===== src/rtl/st5_writeback_stage_pkg.sv =====
// Shared datapath definitions for the 16-bit MIPS pipeline: MemRead encodings,
// default widths and the write-back entry record.
package st5_writeback_stage_pkg;

  localparam int unsigned DefaultDw = 16;
  localparam int unsigned DefaultRw = 4;
  localparam int unsigned RetireCntW = 16;

  localparam logic [1:0] MR_NONE = 2'b00;
  localparam logic [1:0] MR_LW   = 2'b01;
  localparam logic [1:0] MR_LBU  = 2'b10;
  localparam logic [1:0] MR_RSVD = 2'b11;

  typedef struct packed {
    logic                 valid;
    logic                 regwrite;
    logic [DefaultRw-1:0] wreg;
    logic [DefaultDw-1:0] data;
  } wb_entry_t;

endpackage


===== src/rtl/st5_writeback_stage_wb_data_select.sv =====
// Write-back data mux: picks ALU result, loaded word or zero-extended loaded byte.
module st5_writeback_stage_wb_data_select
  import st5_writeback_stage_pkg::*;
#(
  parameter int unsigned DW = DefaultDw
) (
  input  logic [1:0]    memread_i,
  input  logic [DW-1:0] alu_result_i,
  input  logic [DW-1:0] read_data_i,
  output logic [DW-1:0] data_o,
  output logic          bad_o
);

  always_comb begin
    data_o = alu_result_i;
    bad_o  = 1'b0;
    unique case (memread_i)
      MR_LW:   data_o = read_data_i;
      MR_LBU:  data_o = {{(DW-8){1'b0}}, read_data_i[7:0]};
      MR_NONE: data_o = alu_result_i;
      MR_RSVD: begin
        data_o = alu_result_i;
        bad_o  = 1'b1;
      end
      default: data_o = alu_result_i;
    endcase
  end

endmodule


===== src/rtl/st5_writeback_stage.sv =====
// Pipeline stage 5: MEM/WB register, register-file write port, one-deep
// forwarding history and retire counter.
module st5_writeback_stage
  import st5_writeback_stage_pkg::*;
#(
  parameter int unsigned DW = DefaultDw,
  parameter int unsigned RW = DefaultRw
) (
  input  logic                  clk_i,
  input  logic                  rst_i,
  input  logic                  mem_valid_i,
  input  logic [1:0]            mem_memread_i,
  input  logic                  mem_regwrite_i,
  input  logic [RW-1:0]         mem_writereg_i,
  input  logic [DW-1:0]         mem_aluresult_i,
  input  logic [DW-1:0]         mem_readdata_i,
  input  logic                  stall_i,
  input  logic                  flush_i,
  output logic                  wb_regwrite_o,
  output logic [RW-1:0]         wb_writereg_o,
  output logic [DW-1:0]         wb_writedata_o,
  output logic                  fwd_hit_valid_o,
  output logic [RW-1:0]         fwd_hit_reg_o,
  output logic [DW-1:0]         fwd_hit_data_o,
  output logic                  bad_memread_o,
  output logic [RetireCntW-1:0] retire_count_o
);

  wb_entry_t             mw_q, mw_d;
  wb_entry_t             hist_q, hist_d;
  logic                  bad_q, bad_d;
  logic [RetireCntW-1:0] cnt_q, cnt_d;

  logic [DW-1:0] sel_data;
  logic          sel_bad;

  st5_writeback_stage_wb_data_select #(
    .DW (DW)
  ) u_data_select (
    .memread_i    (mem_memread_i),
    .alu_result_i (mem_aluresult_i),
    .read_data_i  (mem_readdata_i),
    .data_o       (sel_data),
    .bad_o        (sel_bad)
  );

  always_comb begin
    mw_d  = mw_q;
    bad_d = bad_q;
    if (flush_i) begin
      mw_d.valid = 1'b0;
    end else if (!stall_i) begin
      mw_d.valid    = mem_valid_i;
      mw_d.regwrite = mem_regwrite_i;
      mw_d.wreg     = mem_writereg_i;
      mw_d.data     = sel_data;
      bad_d         = sel_bad;
    end
  end

  // History tracks the entry leaving the stage; flush alone does not clear it.
  always_comb begin
    hist_d = hist_q;
    if (!stall_i) begin
      hist_d.valid    = wb_regwrite_o;
      hist_d.regwrite = wb_regwrite_o;
      hist_d.wreg     = mw_q.wreg;
      hist_d.data     = mw_q.data;
    end
  end

  always_comb begin
    cnt_d = cnt_q;
    if (mw_q.valid && !stall_i) begin
      cnt_d = cnt_q + 1'b1;
    end
  end

  always_ff @(posedge clk_i or posedge rst_i) begin
    if (rst_i) begin
      mw_q   <= '0;
      hist_q <= '0;
      bad_q  <= 1'b0;
      cnt_q  <= '0;
    end else begin
      mw_q   <= mw_d;
      hist_q <= hist_d;
      bad_q  <= bad_d;
      cnt_q  <= cnt_d;
    end
  end

  assign wb_regwrite_o   = mw_q.valid & mw_q.regwrite & (mw_q.wreg != '0);
  assign wb_writereg_o   = mw_q.wreg;
  assign wb_writedata_o  = mw_q.data;
  assign fwd_hit_valid_o = hist_q.valid;
  assign fwd_hit_reg_o   = hist_q.wreg;
  assign fwd_hit_data_o  = hist_q.data;
  assign bad_memread_o   = mw_q.valid & bad_q;
  assign retire_count_o  = cnt_q;

endmodule

===== config.mk =====
export PLATFORM = asap7
export DESIGN_NAME = st5_writeback_stage
export DESIGN_NICKNAME = d
export VERILOG_FILES = /design/src/rtl/st5_writeback_stage_pkg.sv /design/src/rtl/st5_writeback_stage_wb_data_select.sv /design/src/rtl/st5_writeback_stage.sv
export SDC_FILE = /design/constraint.sdc
export NUM_CORES = 1
export LEC_CHECK = 0
export BUFFER_PORTS_ARGS = -buffer_cell BUFx3_ASAP7_75t_R
export CAP_MARGIN = 5
export CORE_MARGIN = 1.2
export CORE_UTILIZATION = 53
export CORNER = BC
export CTS_CLUSTER_DIAMETER = 8
export DETAILED_ROUTE_END_ITERATION = 16
export GPL_TIMING_DRIVEN = 0
export PLACE_DENSITY = 0.81
export SKIP_CTS_REPAIR_TIMING = 1
export SYNTH_ARGS = -nofsm -noshare
export SYNTH_HDL_FRONTEND = slang
export SYNTH_HIERARCHICAL = 1
export SYNTH_MINIMUM_KEEP_SIZE = 0
export SYNTH_SLANG_ARGS = --single-unit

===== constraint.sdc =====
# times in ps, capacitances in fF
create_clock -name clk_i -period 235 [get_ports clk_i]
set_input_delay 35.25 -clock clk_i [delete_from_list [all_inputs] [get_ports clk_i]]
set_output_delay 35.25 -clock clk_i [all_outputs]
set_load 1 [all_outputs]

==> impl_metrics.env, run 1 <==
export IMPL_outcome="complete, no violations"
export IMPL_final_cell_mix="103 x BUFx3, 60 x INVx1, 60 x DFFASRHQNx1, 60 x TIEHIx1, 45 x BUFx2"
export IMPL_core_um2=82.3
export IMPL_period_needed_ps=227
export IMPL_max_slew_worst_pin_slew_ps=77.0
export IMPL_internal_power_w=0.000832
export IMPL_max_cap_viol_count=0
export IMPL_synth_top_area_cell="DFFASRHQNx1"
export IMPL_syn_to_final_growth_pct=35.0
export IMPL_end_kind="flip-flop"
export IMPL_clk_latency_ps=45
export IMPL_slew_viol_final=0
export IMPL_p_comb_share_pct=32.9
export IMPL_root_buffer="BUFx2"
export IMPL_yosys_top_cells_area="DFFASRHQNx1 50%, OA21x2 9.6%, NAND2x1 8.2%"
export IMPL_nFillCells=450
export IMPL_clkSinkCount=60
export IMPL_drc=0
export IMPL_fp_dieH_um=11.7
export IMPL_layout_drive_gt1_share_pct=50.2
export IMPL_setup_viol=0
export IMPL_ff_latch_area_um2=22.7
export IMPL_ant_nets=0
export IMPL_grt_max_degree=40
export IMPL_fp_row_count=33
export IMPL_m2_length_um=298
export IMPL_grt_usage_pct=8.34
export IMPL_via_count=3237
export IMPL_power_frac_seq_pct=40.8
export IMPL_start_kind="flip-flop"
export IMPL_crit_fanout=9
export IMPL_htree_levels=3
export IMPL_wl_m3_um=454
export IMPL_clock_power_share_pct=26.3
export IMPL_dp_hpwl_um=725
export IMPL_total_power_w=0.00118
export IMPL_grt_pass1_wl_um=1470
export IMPL_cts_buffer_depth=2
export IMPL_r2r_start="mw_q[21]$_DFFE_PP0P_"
export IMPL_numCtsBuffers=9
export IMPL_synth_seq_area_share_pct=49.7
export IMPL_peakVddDrop_mv=5.72
export IMPL_finClkSkew_ps=3.84
export IMPL_worst_hold_path_type="primary input to asynchronous set/reset pin"
export IMPL_synthesis_area_um2=45.7
export IMPL_grt_overflow=0
export IMPL_yosys_register_bits=60
export IMPL_drtIter0Drc=67
export IMPL_net_switching_power_w=0.000351
export IMPL_diodes=0
export IMPL_routed_wl_m4_um=105
export IMPL_finalSetupTns_ps=0
export IMPL_grt_pass1_vias=3193
export IMPL_setup_worst_path_class="flip-flop to flip-flop"
export IMPL_vias_per_cell=5.62
export IMPL_fin_crit_sh_pct=96.7
export IMPL_multiInputGateArea_um2=17.7
export IMPL_hold_viol=0
export IMPL_switching_share_pct=29.7
export IMPL_synthCells=326
export IMPL_start_util_pct=55.6
export IMPL_wl_um=903
export IMPL_dpl_cell_area_um2=59.5
export IMPL_port_buffer_count=102
export IMPL_final_common_cell="BUFx3"
export IMPL_synth_area_per_cell_um2=0.140
export IMPL_wl_per_cell_um=1.57
export IMPL_nNetsFinal=549
export IMPL_die_area_um2=137
export IMPL_max_freq_ghz=4.40
export IMPL_worstPathRequired_ps=265
export IMPL_synth_top_cell_area_share_pct=49.7
export IMPL_crit_arrival_ps=258
export IMPL_p_leak_nw=33.3
export IMPL_yosysWarnings=33
export IMPL_globalplace_congestion=0.520
export IMPL_synthDistinctLibCells=27
export IMPL_die_w_um=11.7
export IMPL_timing_hold_ws_ps=1.76
export IMPL_firstDrtPassIters=4
export IMPL_crit_start="mw_q[21]$_DFFE_PP0P_"
export IMPL_io_pins=103
export IMPL_power_density_nw_per_um2=19200
export IMPL_finalInstanceArea_um2=61.7
export IMPL_slew_headroom_pct=75.9
export IMPL_path_clk_slew_ps=24
export IMPL_rsz0062_at_grt="no"
export IMPL_cts_tree="built"
==> worst paths after layout <==
check                                                 end  slack [ps]  cells past startpoint
max in group asynchronous               bad_q$_DFFE_PP0P_         171                      3
min in group clk_i                   mw_q[21]$_DFFE_PP0P_           6                      3
min reg2reg                retire_count_o[15]$_DFFE_PP0P_          43                      2
max reg2reg                retire_count_o[15]$_DFFE_PP0P_           8                      5
min                         retire_count_o[8]$_DFFE_PP0P_           2                      2
max                        retire_count_o[15]$_DFFE_PP0P_           8                      5
==> power groups by stage <==
stage,combinational [W],clock [W],sequential [W]
2_1_floorplan,0.000241,0,0.000489
3_3_place_gp,0.000382,0,0.000494
3_5_place_dp,0.000389,0,0.000494
4_1_cts,0.000390,0.000311,0.000483
5_1_grt,0.000409,0.000326,0.000488
6_report,0.000389,0.000310,0.000483
==> cell usage after synthesis, drive strengths merged <==
cell / count
OR3: 5
OR2: 5
AND4: 1
OR5: 3
XNOR2: 13
OAI21: 4
INV: 61
XOR2: 1
AO21: 17
BUF: 33
AND2: 21
OR4: 3
TIEHI: 1
NOR2: 4
AO22: 8
NAND2: 43
OA21: 43
DFFASRHQN: 60
==> area by class of cell <==
class                           count  share of cell area (%)
Clock buffer                       14                    2.67
Tap cell                           66                    3.12
Sequential cell                    60                    36.9
Buffer                             33                    4.16
Tie cell                           60                    4.25
Timing Repair Buffer              109                    15.7
Multi-Input combinational cell    171                    28.7
Clock inverter                      2                   0.236
Inverter                           61                    4.35
==> metrics by stage <==
step,setup WS (ps),instances,utilization (%)
6_report,7.77,576,75.0
5_1_grt,1.72,576,75.0
4_1_cts,7.59,570,74.5
3_5_place_dp,13.0,554,72.3
3_3_place_gp,15.7,553,71.9
2_1_floorplan,26.4,385,-
==> metal layers <==
metal	vias to the layer above	global-route usage, %	part of all wire (%)
M7	-	0	0
M6	0	0	0
M5	0	3.11	5.0
M4	51	3.95	12
M3	192	16.5	50
M2	1715	17.5	33
M1	1279	-	-
==> critical path, stage by stage, from the launching register on <==
cell	delay (ps)
DFFASRHQNx1	62
OR5x1	46
OR5x1	39
BUFx6f	18
OR5x1	37
XNOR2x1	11
==> registers in the layout, summed over array words and instances, names as in the netlist <==
signal	flops
wb_writedata_o	16
mw_q	2
fwd_hit_valid_o	1
wb_writereg_o	4
fwd_hit_data_o	16
retire_count_o	16
fwd_hit_reg_o	4
bad_q	1
==> cell families (layout without fill, tap and decap cells) <==
logic type / count (synthesis) / after routing / share of synthesized area (%)
XOR/XNOR: 14 / 14 / 5.07
AO/OA/AOI/OAI: 72 / 72 / 16.6
other: 1 / 60 / 0.0957
AND/OR/NAND/NOR: 85 / 85 / 17.0
flip-flops: 60 / 60 / 49.7
buffers and inverters: 94 / 219 / 11.4
No activity file was read; power rests on OpenSTA's default activity.
==> run 2, diff against run 1 <==
Settings changed: ABC_AREA from default to 1, BUFFER_PORTS_ARGS -buffer_cell BUFx3_ASAP7_75t_R to -buffer_cell BUFx2_ASAP7_75t_R, CORE_UTILIZATION 53 to 54.
==> run 2 against run 1 <==
Clock skew fell by 0.42 ps. Non-clock buffer count fell by 5. Cell area rose by 0.83%. Clock-buffer cell count did not move. Fmax rose by 11%. Synthesized cell count rose by 11%. Critical endpoint is now wb_regwrite_o. Largest power group unchanged.
==> impl_metrics.env, run 2 <==
export IMPL_outcome="complete, no violations"
export IMPL_yosys_top_cells_area="DFFASRHQNx1 47%, NOR2x1 12%, AO21x1 8.2%"
export IMPL_path_cells="INVx1 > OR4x1 > NAND2x1 > INVx1 > BUFx2"
export IMPL_slowest_stage="DFFASRHQNx1"
export IMPL_drtIter0Drc=61
export IMPL_clkSinkCount=60
export IMPL_wl_um=905
export IMPL_numCtsBuffers=9
export IMPL_m2_length_um=299
export IMPL_grt_usage_pct=8.34
export IMPL_worst_path_buf_inv=3
export IMPL_dp_slack_ps=61.6
export IMPL_grt_pass1_vias=3317
export IMPL_synth_seq_area_share_pct=47.3
export IMPL_fp_dieH_um=11.8
export IMPL_via_count=3351
export IMPL_vias_per_cell=5.50
export IMPL_synth_top_area_cell="DFFASRHQNx1"
export IMPL_slew_viol_final=0
export IMPL_total_power_w=0.00103
export IMPL_synth_common_cells="72 x INVx1, 66 x NOR2x1, 60 x DFFASRHQNx1"
export IMPL_start_util_pct=56.1
export IMPL_worst_slack_ps=30.3
export IMPL_die_area_um2=140
export IMPL_start_kind="flip-flop"
export IMPL_core_um2=85.8
export IMPL_crit_arrival_ps=169
export IMPL_yosysMostFrequentCell="INVx1"
export IMPL_routed_wl_m4_um=95
export IMPL_port_buffer_count=101
export IMPL_setup_viol=0
export IMPL_p_leak_nw=29.0
export IMPL_layout_drive_gt1_share_pct=32.3
export IMPL_firstDrtPassIters=4
export IMPL_wl_m3_um=452
export IMPL_finalSetupTns_ps=0
export IMPL_drc=0
export IMPL_worstPathRequired_ps=200
export IMPL_setup_worst_path_class="flip-flop to primary output"
export IMPL_path_clk_slew_ps=21
export IMPL_grt_overflow=0
export IMPL_period_needed_ps=205
export IMPL_nFillCells=487
export IMPL_async_reset_ff_share_pct=100
export IMPL_max_stage_delay_ps=52
export IMPL_timing_hold_ws_ps=2.69
export IMPL_crit_fanout=3
export IMPL_diodes=0
export IMPL_synth_top_cell_area_share_pct=47.3
export IMPL_yosys_register_bits=60
export IMPL_die_w_um=11.8
export IMPL_final_cell_mix="143 x BUFx2, 71 x INVx1, 66 x NOR2x1"
export IMPL_ant_nets=0
export IMPL_globalplace_congestion=0.530
export IMPL_peakVddDrop_mv=6.54
export IMPL_cts_buffer_depth=2
export IMPL_synth_main_ff_cell="DFFASRHQNx1"
export IMPL_fin_crit_sh_pct=87.1
export IMPL_yosysWarnings=33
export IMPL_io_pins=103
export IMPL_dp_hpwl_um=742
export IMPL_r2r_start="retire_count_o[5]$_DFFE_PP0P_"
export IMPL_wl_per_cell_um=1.49
export IMPL_end_kind="primary output"
export IMPL_max_slew_worst_pin_slew_ps=70.4
export IMPL_synthDistinctLibCells=24
export IMPL_synth_area_per_cell_um2=0.133
export IMPL_finClkSkew_ps=3.42
export IMPL_worst_hold_path_type="primary input to flip-flop"
export IMPL_clk_latency_ps=44
export IMPL_multiInputGateArea_um2=19.5
export IMPL_nNetsFinal=582
export IMPL_cts_tree="built"
export IMPL_grt_pass1_wl_um=1500
export IMPL_grt_max_degree=44
export IMPL_ff_latch_area_um2=22.7
export IMPL_max_freq_ghz=4.88
export IMPL_hold_start="mem_valid_i"
export IMPL_slew_headroom_pct=78.0
export IMPL_htree_levels=3
export IMPL_cp_top_family="flip-flops"
export IMPL_synthCells=362
export IMPL_crit_start="wb_writereg_o[2]$_DFFE_PP0P_"
export IMPL_syn_to_final_growth_pct=29.5
export IMPL_max_cap_viol_count=0
export IMPL_cp_common_cell="INVx1"
export IMPL_fp_row_count=34
export IMPL_power_density_nw_per_um2=16600
export IMPL_synthesis_area_um2=48.1
export IMPL_rsz0062_at_grt="no"
export IMPL_final_common_cell="BUFx2"
export IMPL_hold_viol=0
export IMPL_root_buffer="BUFx2"
run 2: kinds of logic (layout without fill, tap and decap cells):
group	after synthesis	after routing	share of synthesized area [%]
AND/OR/NAND/NOR	120	120	23.8
buffers and inverters	104	224	12.0
AO/OA/AOI/OAI	68	68	13.8
flip-flops	60	60	47.3
XOR/XNOR	9	9	3.06
other	1	60	0.0910
run 2: cell type report:
cell class / instances / area share, %
multi-input cells: 197 / 31.4
flip-flops and latches: 60 / 36.6
inverters: 73 / 5.18
clock buffers: 14 / 2.58
tie cells: 60 / 4.22
well taps: 68 / 3.19
plain buffers: 31 / 4.08
repair buffers: 106 / 12.8
run 2: metal layers:
metal	track usage (%)	share of wire, %
M7	0	0
M6	0	0
M5	3.29	6.4
M4	3.44	10
M3	17.2	50
M2	16.9	33
run 2: report_power, final:
part	switching (W)	internal, W	total [W]
logic	0.000156	0.000168	0.000324
registers	0.0000510	0.000368	0.000419
clock network	0.000129	0.000160	0.000290
total	0.000337	0.000696	0.00103
run 2: stage by stage:
stage,cells,area (um^2),util [%]
after floorplan,421,50.7,-
after global placement,590,60.0,70.0
after detailed placement,591,60.3,70.4
after CTS,605,61.9,72.2
after global routing,609,62.2,72.6
final,609,62.2,72.6
run 2: worst register-to-register path, delay by kind of cell (launching register included):
kind	cells	stage delay, ps
simple gates	4	88
xor+xnor	1	25
flops	1	51
run 2: path summary, 6_finish.rpt:
| check | depth (start not counted) | slack, ps | end |
|---|---|---|---|
| setup / recovery | 5 | 30 | wb_regwrite_o |
| hold / removal | 2 | 3 | mw_q[21]$_DFFE_PP0P_ |
| setup reg to reg | 5 | 57 | retire_count_o[7]$_DFFE_PP0P_ |
| hold reg to reg | 1 | 41 | retire_count_o[15]$_DFFE_PP0P_ |
| max in group asynchronous | 4 | 162 | wb_writedata_o[15]$_DFFE_PP0P_ |
| min in group asynchronous | 3 | 13 | retire_count_o[12]$_DFFE_PP0P_ |
==> run 3, diff against run 2 <==
Settings changed: CORE_UTILIZATION 54 to 50, PLACE_DENSITY 0.81 to 0.76.
==> run 3 against run 2 <==
Via count fell by 0.27%. Fmax grew 0.97%. Critical path depth did not move. Hold slack lost 0.12 ps. Setup slack gained 2.0 ps. Critical path type unchanged. Register-to-register slack better by 2 ps. Largest cell class unchanged. Cell area down 0.14%. Combinational power is essentially flat. First-iteration DRC count unchanged. Core utilization down 4.9 points. Highest routed layer unchanged. Clock power is essentially flat. Wire length is 0.11% lower.
==> impl_metrics.env, run 3 (synthesized netlist as in run 2, its figures left out) <==
export IMPL_outcome="complete, no violations"
export IMPL_grt_pass1_vias=3333
export IMPL_die_w_um=12.2
export IMPL_start_util_pct=52.3
export IMPL_vias_per_cell=5.49
export IMPL_final_cell_mix="141 x BUFx2, 71 x INVx1, 66 x NOR2x1"
export IMPL_p_comb_share_pct=31.4
export IMPL_worst_slack_ps=32.3
export IMPL_slew_viol_final=0
export IMPL_firstDrtPassIters=2
export IMPL_slew_headroom_pct=61.0
export IMPL_nFillCells=557
export IMPL_core_um2=91.9
export IMPL_htree_levels=3
export IMPL_syn_to_final_growth_pct=29.3
export IMPL_peakVddDrop_mv=5.07
export IMPL_fp_row_count=35
export IMPL_net_switching_power_w=0.000336
export IMPL_nNetsFinal=580
export IMPL_wl_um=904
export IMPL_path_clk_slew_ps=20
export IMPL_worst_hold_path_type="primary input to flip-flop"
export IMPL_cp_common_cell="INVx1"
export IMPL_grt_max_degree=36
export IMPL_dp_hpwl_um=758
export IMPL_setup_viol=0
export IMPL_io_pins=103
export IMPL_die_area_um2=149
export IMPL_worstPathRequired_ps=200
export IMPL_switching_share_pct=32.5
export IMPL_clock_power_share_pct=28.0
export IMPL_path_cells="INVx1 > OR4x1 > NAND2x1 > INVx1 > BUFx2"
export IMPL_p_leak_nw=28.9
export IMPL_start_kind="flip-flop"
export IMPL_finalSetupTns_ps=0
export IMPL_drc=0
export IMPL_crit_arrival_ps=167
export IMPL_clk_latency_ps=43
export IMPL_wl_per_cell_um=1.48
export IMPL_max_cap_viol_count=0
export IMPL_cts_tree="built"
export IMPL_clkSinkCount=60
export IMPL_fp_dieH_um=12.2
export IMPL_layout_drive_gt1_share_pct=32.1
export IMPL_end_kind="primary output"
export IMPL_max_stage_delay_ps=52
export IMPL_grt_pass1_wl_um=1530
export IMPL_dp_slack_ps=61.5
export IMPL_drtIter0Drc=61
export IMPL_final_util_pct=67.7
export IMPL_rsz0062_at_grt="no"
export IMPL_globalplace_congestion=0.524
export IMPL_power_frac_seq_pct=40.6
export IMPL_internal_power_w=0.000696
export IMPL_crit_fanout=3
export IMPL_setup_worst_path_class="flip-flop to primary output"
export IMPL_diodes=0
export IMPL_via_count=3342
export IMPL_fin_crit_sh_pct=86.3
export IMPL_cts_buffer_depth=2
export IMPL_port_buffer_count=101
export IMPL_hold_viol=0
export IMPL_finClkSkew_ps=3.39
export IMPL_max_freq_ghz=4.93
export IMPL_slowest_stage="DFFASRHQNx1"
export IMPL_root_buffer="BUFx2"
export IMPL_ant_nets=0
export IMPL_final_common_cell="BUFx2"
export IMPL_grt_overflow=0
export IMPL_period_needed_ps=203
export IMPL_numCtsBuffers=9
export IMPL_grt_usage_pct=7.80
export IMPL_max_slew_worst_pin_slew_ps=125
export IMPL_power_density_nw_per_um2=16600
## run 3: per-stage QoR
stage                     hold slack [ps]  instances  area (um^2)  power [W]
after CTS                           0.736        607         62.0    0.00104
after global placement               41.2        592         60.1   0.000747
after floorplan                      38.2        421         50.7   0.000645
after global routing                0.130        609         62.1    0.00107
final                                2.57        609         62.1    0.00103
after detailed placement             42.6        593         60.4   0.000754
## run 3: metal layers
metal | track usage, % | routed length, um | part of all wire (%) | vias up
M1 | - | - | - | 1349
M2 | 16.4 | 323 | 36 | 1730
M3 | 15.3 | 432 | 48 | 197
M4 | 2.85 | 84 | 9.3 | 66
M5 | 3.81 | 64 | 7.1 | 0
M6 | 0 | 0 | 0 | 0
M7 | 0 | 0 | 0 | -
## run 3: power groups by stage
stage	Clock, W	Combinational (W)	Sequential (W)
detailed placement	0	0.000325	0.000428
floorplan	0	0.000222	0.000424
CTS	0.000292	0.000326	0.000419
finish	0.000289	0.000324	0.000419
global placement	0	0.000319	0.000429
global route	0.000303	0.000342	0.000423
## run 3: critical path: cells and delay by family (launching register included)
kind          cells  cell delay, ps
flops             1              52
buf+inv           3              33
simple gates      2              40
## run 3: cell type report
cell class              instances  area [um^2]  area share, %
repair buffers                104         7.83           12.6
clock buffers                  14         1.60           2.58
well taps                      70         2.04           3.28
multi-input cells             197         19.5           31.4
inverters                      73         3.22           5.19
tie cells                      60         2.62           4.22
flip-flops and latches         60         22.7           36.6
plain buffers                  31         2.54           4.08
## run 3: worst paths after layout
check	start	endpoint	cells after the start	slack (ps)
worst min register to register	retire_count_o[6]$_DFFE_PP0P_	retire_count_o[6]$_DFFE_PP0P_	1	42
worst max-delay path	wb_writereg_o[0]$_DFFE_PP0P_	wb_regwrite_o	5	32
worst max register to register	retire_count_o[0]$_DFFE_PP0P_	retire_count_o[7]$_DFFE_PP0P_	5	60
worst min-delay path	mem_writereg_i[2]	wb_writereg_o[2]$_DFFE_PP0P_	2	3
max in group asynchronous	rst_i	wb_writedata_o[7]$_DFFE_PP0P_	3	158
min in group asynchronous	rst_i	retire_count_o[11]$_DFFE_PP0P_	2	13
